[config.mk]
export PLATFORM = ihp-sg13g2
export DESIGN_NAME = sort4_ctrl
export DESIGN_NICKNAME = d
export VERILOG_FILES = /design/src/rtl/sort4_ctrl.sv
export SDC_FILE = /design/constraint.sdc
export NUM_CORES = 1
export LEC_CHECK = 0
export BUFFER_PORTS_ARGS = -buffer_cell sg13g2_buf_1
export CAP_MARGIN = 5
export CORE_MARGIN = 20
export CORE_UTILIZATION = 55
export CTS_CLUSTER_SIZE = 7
export DETAILED_ROUTE_END_ITERATION = 8
export PLACE_DENSITY = 0.83
export REMOVE_ABC_BUFFERS = 1
export SETUP_SLACK_MARGIN = 0.4
export SLEW_MARGIN = 5
export SYNTH_ARGS = -nofsm -noshare
export SYNTH_HDL_FRONTEND = slang
export SYNTH_SLANG_ARGS = --single-unit
[constraint.sdc]
create_clock -name clk -period 1.9 [get_ports clk]
set_clock_uncertainty 0.15 [all_clocks]
set_input_delay 0.38 -clock clk [delete_from_list [all_inputs] [get_ports clk]]
set_output_delay 0.38 -clock clk [all_outputs]
set_load 0.005 [all_outputs]
[src/rtl/sort4_ctrl.sv]
// Loads four 4-bit words, bubble-sorts them in place with one shared comparator, then drains them in ascending order.
// Latency: 3 cycles per compare pass (1..3 passes) after the 4th word is accepted; drain is one word per handshake.
// Backpressure: in_ready only in LOAD; out_ready low in DRAIN holds out_data/out_valid stable.
module sort4_ctrl (
    input  logic       clk,
    input  logic       rst_n,
    input  logic       in_valid,
    input  logic [3:0] in_data,
    output logic       in_ready,
    output logic       out_valid,
    output logic [3:0] out_data,
    input  logic       out_ready,
    output logic       busy,
    output logic [2:0] swap_cnt
);

    typedef enum logic [1:0] {
        LOAD  = 2'd0,
        SORT  = 2'd1,
        DRAIN = 2'd2
    } state_t;

    state_t     r_state;
    logic [3:0] r_buf [4];
    logic [1:0] r_wr_idx;
    logic [1:0] r_rd_idx;
    logic [1:0] r_j;
    logic [1:0] r_pass;
    logic       r_swapped;
    logic [2:0] r_swap_cnt;

    logic [1:0] w_j1;
    logic [3:0] w_cmp_a;
    logic [3:0] w_cmp_b;
    logic       w_g;
    logic       w_l;
    logic       w_e;
    logic       w_pass_swapped;

    // The single magnitude comparator; every compare step muxes its operands here.
    assign w_j1    = r_j + 2'd1;
    assign w_cmp_a = r_buf[r_j];
    assign w_cmp_b = r_buf[w_j1];
    assign w_g     = (w_cmp_a > w_cmp_b);
    assign w_l     = (w_cmp_a < w_cmp_b);
    assign w_e     = ~(w_g | w_l);

    assign w_pass_swapped = r_swapped | w_g;

    assign in_ready  = (r_state == LOAD);
    assign busy      = (r_state == SORT);
    assign out_valid = (r_state == DRAIN);
    assign out_data  = (r_state == DRAIN) ? r_buf[r_rd_idx] : 4'h0;
    assign swap_cnt  = r_swap_cnt;

    always_ff @(posedge clk or negedge rst_n) begin
        if (!rst_n) begin
            r_state    <= LOAD;
            r_wr_idx   <= 2'd0;
            r_rd_idx   <= 2'd0;
            r_j        <= 2'd0;
            r_pass     <= 2'd0;
            r_swapped  <= 1'b0;
            r_swap_cnt <= 3'd0;
            for (int i = 0; i < 4; i++) begin
                r_buf[i] <= 4'h0;
            end
        end else begin
            case (r_state)
                LOAD: begin
                    if (in_valid) begin
                        r_buf[r_wr_idx] <= in_data;
                        r_wr_idx        <= r_wr_idx + 2'd1;
                        if (r_wr_idx == 2'd3) begin
                            r_state    <= SORT;
                            r_j        <= 2'd0;
                            r_pass     <= 2'd0;
                            r_swapped  <= 1'b0;
                            r_swap_cnt <= 3'd0;
                        end
                    end
                end
                SORT: begin
                    // Equal or smaller neighbours stay put, keeping the sort stable.
                    if (w_g && !w_e) begin
                        r_buf[r_j]  <= w_cmp_b;
                        r_buf[w_j1] <= w_cmp_a;
                        r_swap_cnt  <= r_swap_cnt + 3'd1;
                        r_swapped   <= 1'b1;
                    end
                    if (r_j == 2'd2) begin
                        if (!w_pass_swapped || r_pass == 2'd2) begin
                            r_state  <= DRAIN;
                            r_rd_idx <= 2'd0;
                        end else begin
                            r_j       <= 2'd0;
                            r_pass    <= r_pass + 2'd1;
                            r_swapped <= 1'b0;
                        end
                    end else begin
                        r_j <= w_j1;
                    end
                end
                DRAIN: begin
                    if (out_ready) begin
                        r_rd_idx <= r_rd_idx + 2'd1;
                        if (r_rd_idx == 2'd3) begin
                            r_state  <= LOAD;
                            r_wr_idx <= 2'd0;
                        end
                    end
                end
                default: begin
                    r_state <= LOAD;
                end
            endcase
        end
    end

endmodule

==> reports/qor.yml <==
run_status:
  outcome: "finished, final reports clean"
global_routing:
  grt_first_pass_wirelength_microns: 14700
  grt_start_max_net_pins: 9
  via_count_of_the_first_global_routing_pass: 2326
  grt-ovfl-total: 0
  use_metal2_pct: 21.8
  grt_antenna_before_repair: 0
  grt_util_metal3_pct: 11.9
  groute.usage.overall_pct: 8.24
  top_usage_layer: "Metal2"
  grt_use_metal4_pct: 0.507
die:
  fp.dieArea_sq_um: 16000
  coreArea_sq_um: 7190
  die_h_microns: 127
  floorplan.die.width_microns: 127
  std_cell_rows: 22
  io_pins: 18
  initial_utilization_pct: 57.4
  tap_cells: 0
sta:
  final_period_minus_worst_setup_slack_ns: 1.69
  report.final.setup_viol: 0
  maxClockFrequency_mhz: 592
  worstMarginPinSlew_ns: 0.335
  timing.slew.headroom_pct: 86.6
  final-max-slew-violation-count: 0
  period_share_pct: 88.8
  finalHoldViolations: 0
  grt_setup_unrepaired: "yes"
  fanout_violations: 0
  hold-worst-slack_ns: 0.162
cells_and_area:
  area_added_between_synthesis_and_finish_pct: 12.0
  finalNetCount: 338
  drive_gt1_share_pct: 15.5
  filler_cell_count: 379
  ant_diodes: 0
  postLayoutCellArea_sq_um: 4620
  multi_input_comb_area_sq_um: 2370
  register_area_sq_um: 1490
critical_path:
  cp.buffers_inverters: 3
  setup.worst_path.start_class: "register"
  cp_cell_sequence: "nor2b_1 > mux4_1 > nor2_2 > a221oi_1 > buf_2 > buf_1 > o21ai_1 > buf_2 > a221oi_1 > a21oi_1"
  crit_required_ns: 1.86
  timing.critical_path.slowest_stage_cell: "sg13g2_dfrbpq_1"
  reg2reg_depth: 10
  crit_family: "compound AO/OA/AOI/OAI gates"
  worstSetupPathDepth: 10
  setup.worst_path.start: "r_buf[6]$_DFFE_PN0P_"
  worstPathMaxFanout: 8
  type_of_the_worst_setup_path: "register to register"
  endpoint_kind: "register"
  critPathMaxStageDelay_ns: 0.24
  critPathArrivalTime_ns: 1.64
  crit-reg2reg-launch: "r_buf[6]$_DFFE_PN0P_"
drt:
  wirelength_metal2_microns: 4410
  routed_wirelength_microns: 9400
  via_per_inst: 7.26
  final_antenna_net_count: 0
  wl_per_cell_microns: 28.5
  number_of_vias_in_the_routed_layout: 2396
  wl_metal4_microns: 1010
  drc: 0
  drt_first_pass_iters: 4
  drt_iter0_drc: 214
  metal3_wirelength_from_detailed_routing_microns: 3920
power_and_ir_drop:
  sequentialPowerShare_pct: 38.9
  power.share.combinational_pct: 52.5
  leakagePower_nw: 184
  total_switching_power_mw: 1.46
  cell_internal_power_mw: 2.40
  max-vdd-ir-drop_uv: 12100
  power.share.clock_pct: 8.6
  switching_power_share_of_the_total_pct: 37.8
  power_density_nw_per_um2: 836
clock_network:
  cts_inserted_buffers: 9
  clkLatencyLatePin_ns: 0.22
  cts_tree: "done"
  buffer_cell_driving_the_clock_tree_root: "sg13g2_buf_4"
  cts.sinks: 30
  cts-root-to-sink-buffers: 2
  clock_tree.htree_level_count: 3
  clkTransAtPathRegs_ns: 0.04
logic_synthesis:
  synthSimpleGateAreaFrac_pct: 24.2
  seq_area_frac_synth_pct: 35.6
  synth_comb_area_leader: "simple AND/OR/NAND/NOR gates"
  synthFlopType: "sg13g2_dfrbpq_1"
  synth_area_leader_cell: "sg13g2_dfrbpq_1"
  synth.ff_latch_count: 30
  synth_top_area_share_pct: 35.6
  yosysUniqueCellTypes: 32
  synth.cell_area_sq_um: 4130
  postSynthAreaPerCell_sq_um: 15.1
  xor_xnor_fraction_of_synth_area_pct: 0.352
  post-synth-top-count-cell: "sg13g2_o21ai_1"
  synth-warning-count: 1
  share_of_synthesized_area_spent_on_multiplexers_pct: 12.7
  post_synthesis_instance_total: 273
  synth.top_cells.by_count: "sg13g2_o21ai_1, sg13g2_dfrbpq_1, sg13g2_nand2_1"
  synth_top_cells_by_area: "sg13g2_dfrbpq_1, sg13g2_o21ai_1, sg13g2_mux4_1"
  synth_compound_gate_area_share_pct: 19.4
place:
  place.detailed.hpwl_microns: 6550
  post_dp_cell_area_sq_um: 4250
  io_buffer_count: 17
  gp_congestion: 0.475
worst_hold_path:
  worst_hold_check_path_type: "register to register"
  holdPathStages: 2
  hold_start: "r_swapped$_DFFE_PN0P_"
flow_run:
  maxCapViolations: 0
-- cell usage in the layout, fill, tap and decap left out, types with 2 or more instances in the layout --
cell type        netlist  final
sg13g2_o21ai_1        33     33
sg13g2_and3_1          2      2
sg13g2_inv_1          15     15
sg13g2_nor2b_2         3      4
sg13g2_nor2_1         16     13
sg13g2_a21oi_1        14     13
sg13g2_dfrbpq_1       30     19
sg13g2_mux4_1          7      7
sg13g2_a22oi_1        16     16
sg13g2_nand2_1        21     20
sg13g2_buf_1           7     46
sg13g2_a21oi_2         1      2
sg13g2_nor2b_1        20     19
sg13g2_and2_1         14     14
sg13g2_nand2b_1        9      9
sg13g2_nor2_2          0      3
sg13g2_or2_1           2      2
sg13g2_nand3_1        11     11
sg13g2_buf_8           4      2
sg13g2_dfrbpq_2        0     11
sg13g2_nand4_1         5      5
sg13g2_mux2_1         13     13
sg13g2_a21o_1          9      8
sg13g2_nor3_1          6      6
sg13g2_buf_4           2     13
sg13g2_buf_2           0      8
sg13g2_a221oi_1        5      5
sg13g2_inv_2           0      2
-- tightest hold or removal path, delay by kind of cell (launching register included) --
kind | cells | cell delay [ns]
buffers and inverters | 1 | 0.04
flip-flops | 1 | 0.18
AO/OA/AOI/OAI | 1 | 0.06
-- repair_timing --
action / 4_1_cts / 5_1_grt
pin swaps: 22 / 5
hold buffers: 0 / 0
setup endpoints to repair: 32 / 29
setup buffers: 12 / 4
gates resized for setup: 28 / 7
-- sequential cells by signal, summed over array words and instances (netlist names) --
name       flops
swap_cnt       3
r_state        2
r_wr_idx       2
r_j            2
r_swapped      1
r_buf         16
r_rd_idx       2
r_pass         2
-- power groups by stage --
stage / sequential [mW] / combinational (mW) / clock, mW
after detailed placement: 1.49 / 1.73 / 0
after global placement: 1.48 / 1.70 / 0
after floorplan: 1.46 / 1.20 / 0
after global routing: 1.53 / 2.19 / 0.364
after CTS: 1.49 / 1.88 / 0.334
final: 1.50 / 2.03 / 0.333
-- path summary, 6_finish.rpt --
| kind | slack (ns) | end |
|---|---|---|
| max in group asynchronous | 0.85 | r_pass[0]$_DFFE_PN0P_ |
| worst max-delay path | 0.21 | r_buf[7]$_DFFE_PN0P_ |
| worst min register to register | 0.16 | r_swapped$_DFFE_PN0P_ |
| worst min-delay path | 0.16 | r_swapped$_DFFE_PN0P_ |
| min in group asynchronous | 0.35 | r_buf[12]$_DFFE_PN0P_ |
| worst max register to register | 0.21 | r_buf[7]$_DFFE_PN0P_ |
-- cell families after synthesis --
kind of cell / after synthesis
simple gates: 113
compound gates: 78
flops: 30
buf+inv: 30
mux: 21
xor+xnor: 1
-- through the flow --
step / util [%] / setup slack [ns] / setup TNS, ns / cells / power [mW]
3_5_place_dp: 59.2 / 0.0781 / 0 / 303 / 3.21
6_report: 64.3 / 0.212 / 0 / 330 / 3.86
4_1_cts: 63.3 / 0.290 / 0 / 326 / 3.71
5_1_grt: 64.3 / 0.142 / 0 / 330 / 4.08
2_1_floorplan: - / -0.0288 / -0.115 / 259 / 2.66
3_3_place_gp: 59.2 / 0.0884 / 0 / 303 / 3.18
-- layer usage --
layer	vias to the layer above	part of all wire (%)
Metal1	1115	-
Metal2	1082	47
Metal3	190	42
Metal4	9	11
Metal5	-	0.70
-- layout make-up --
type / instances / area share, %
multi-input cells: 213 / 51.4
clock inverters: 2 / 0.236
flip-flops and latches: 30 / 32.2
repair buffers: 60 / 11.1
clock buffers: 9 / 2.83
inverters: 16 / 2.24
Note: power is estimated with default switching activity, not from simulation.
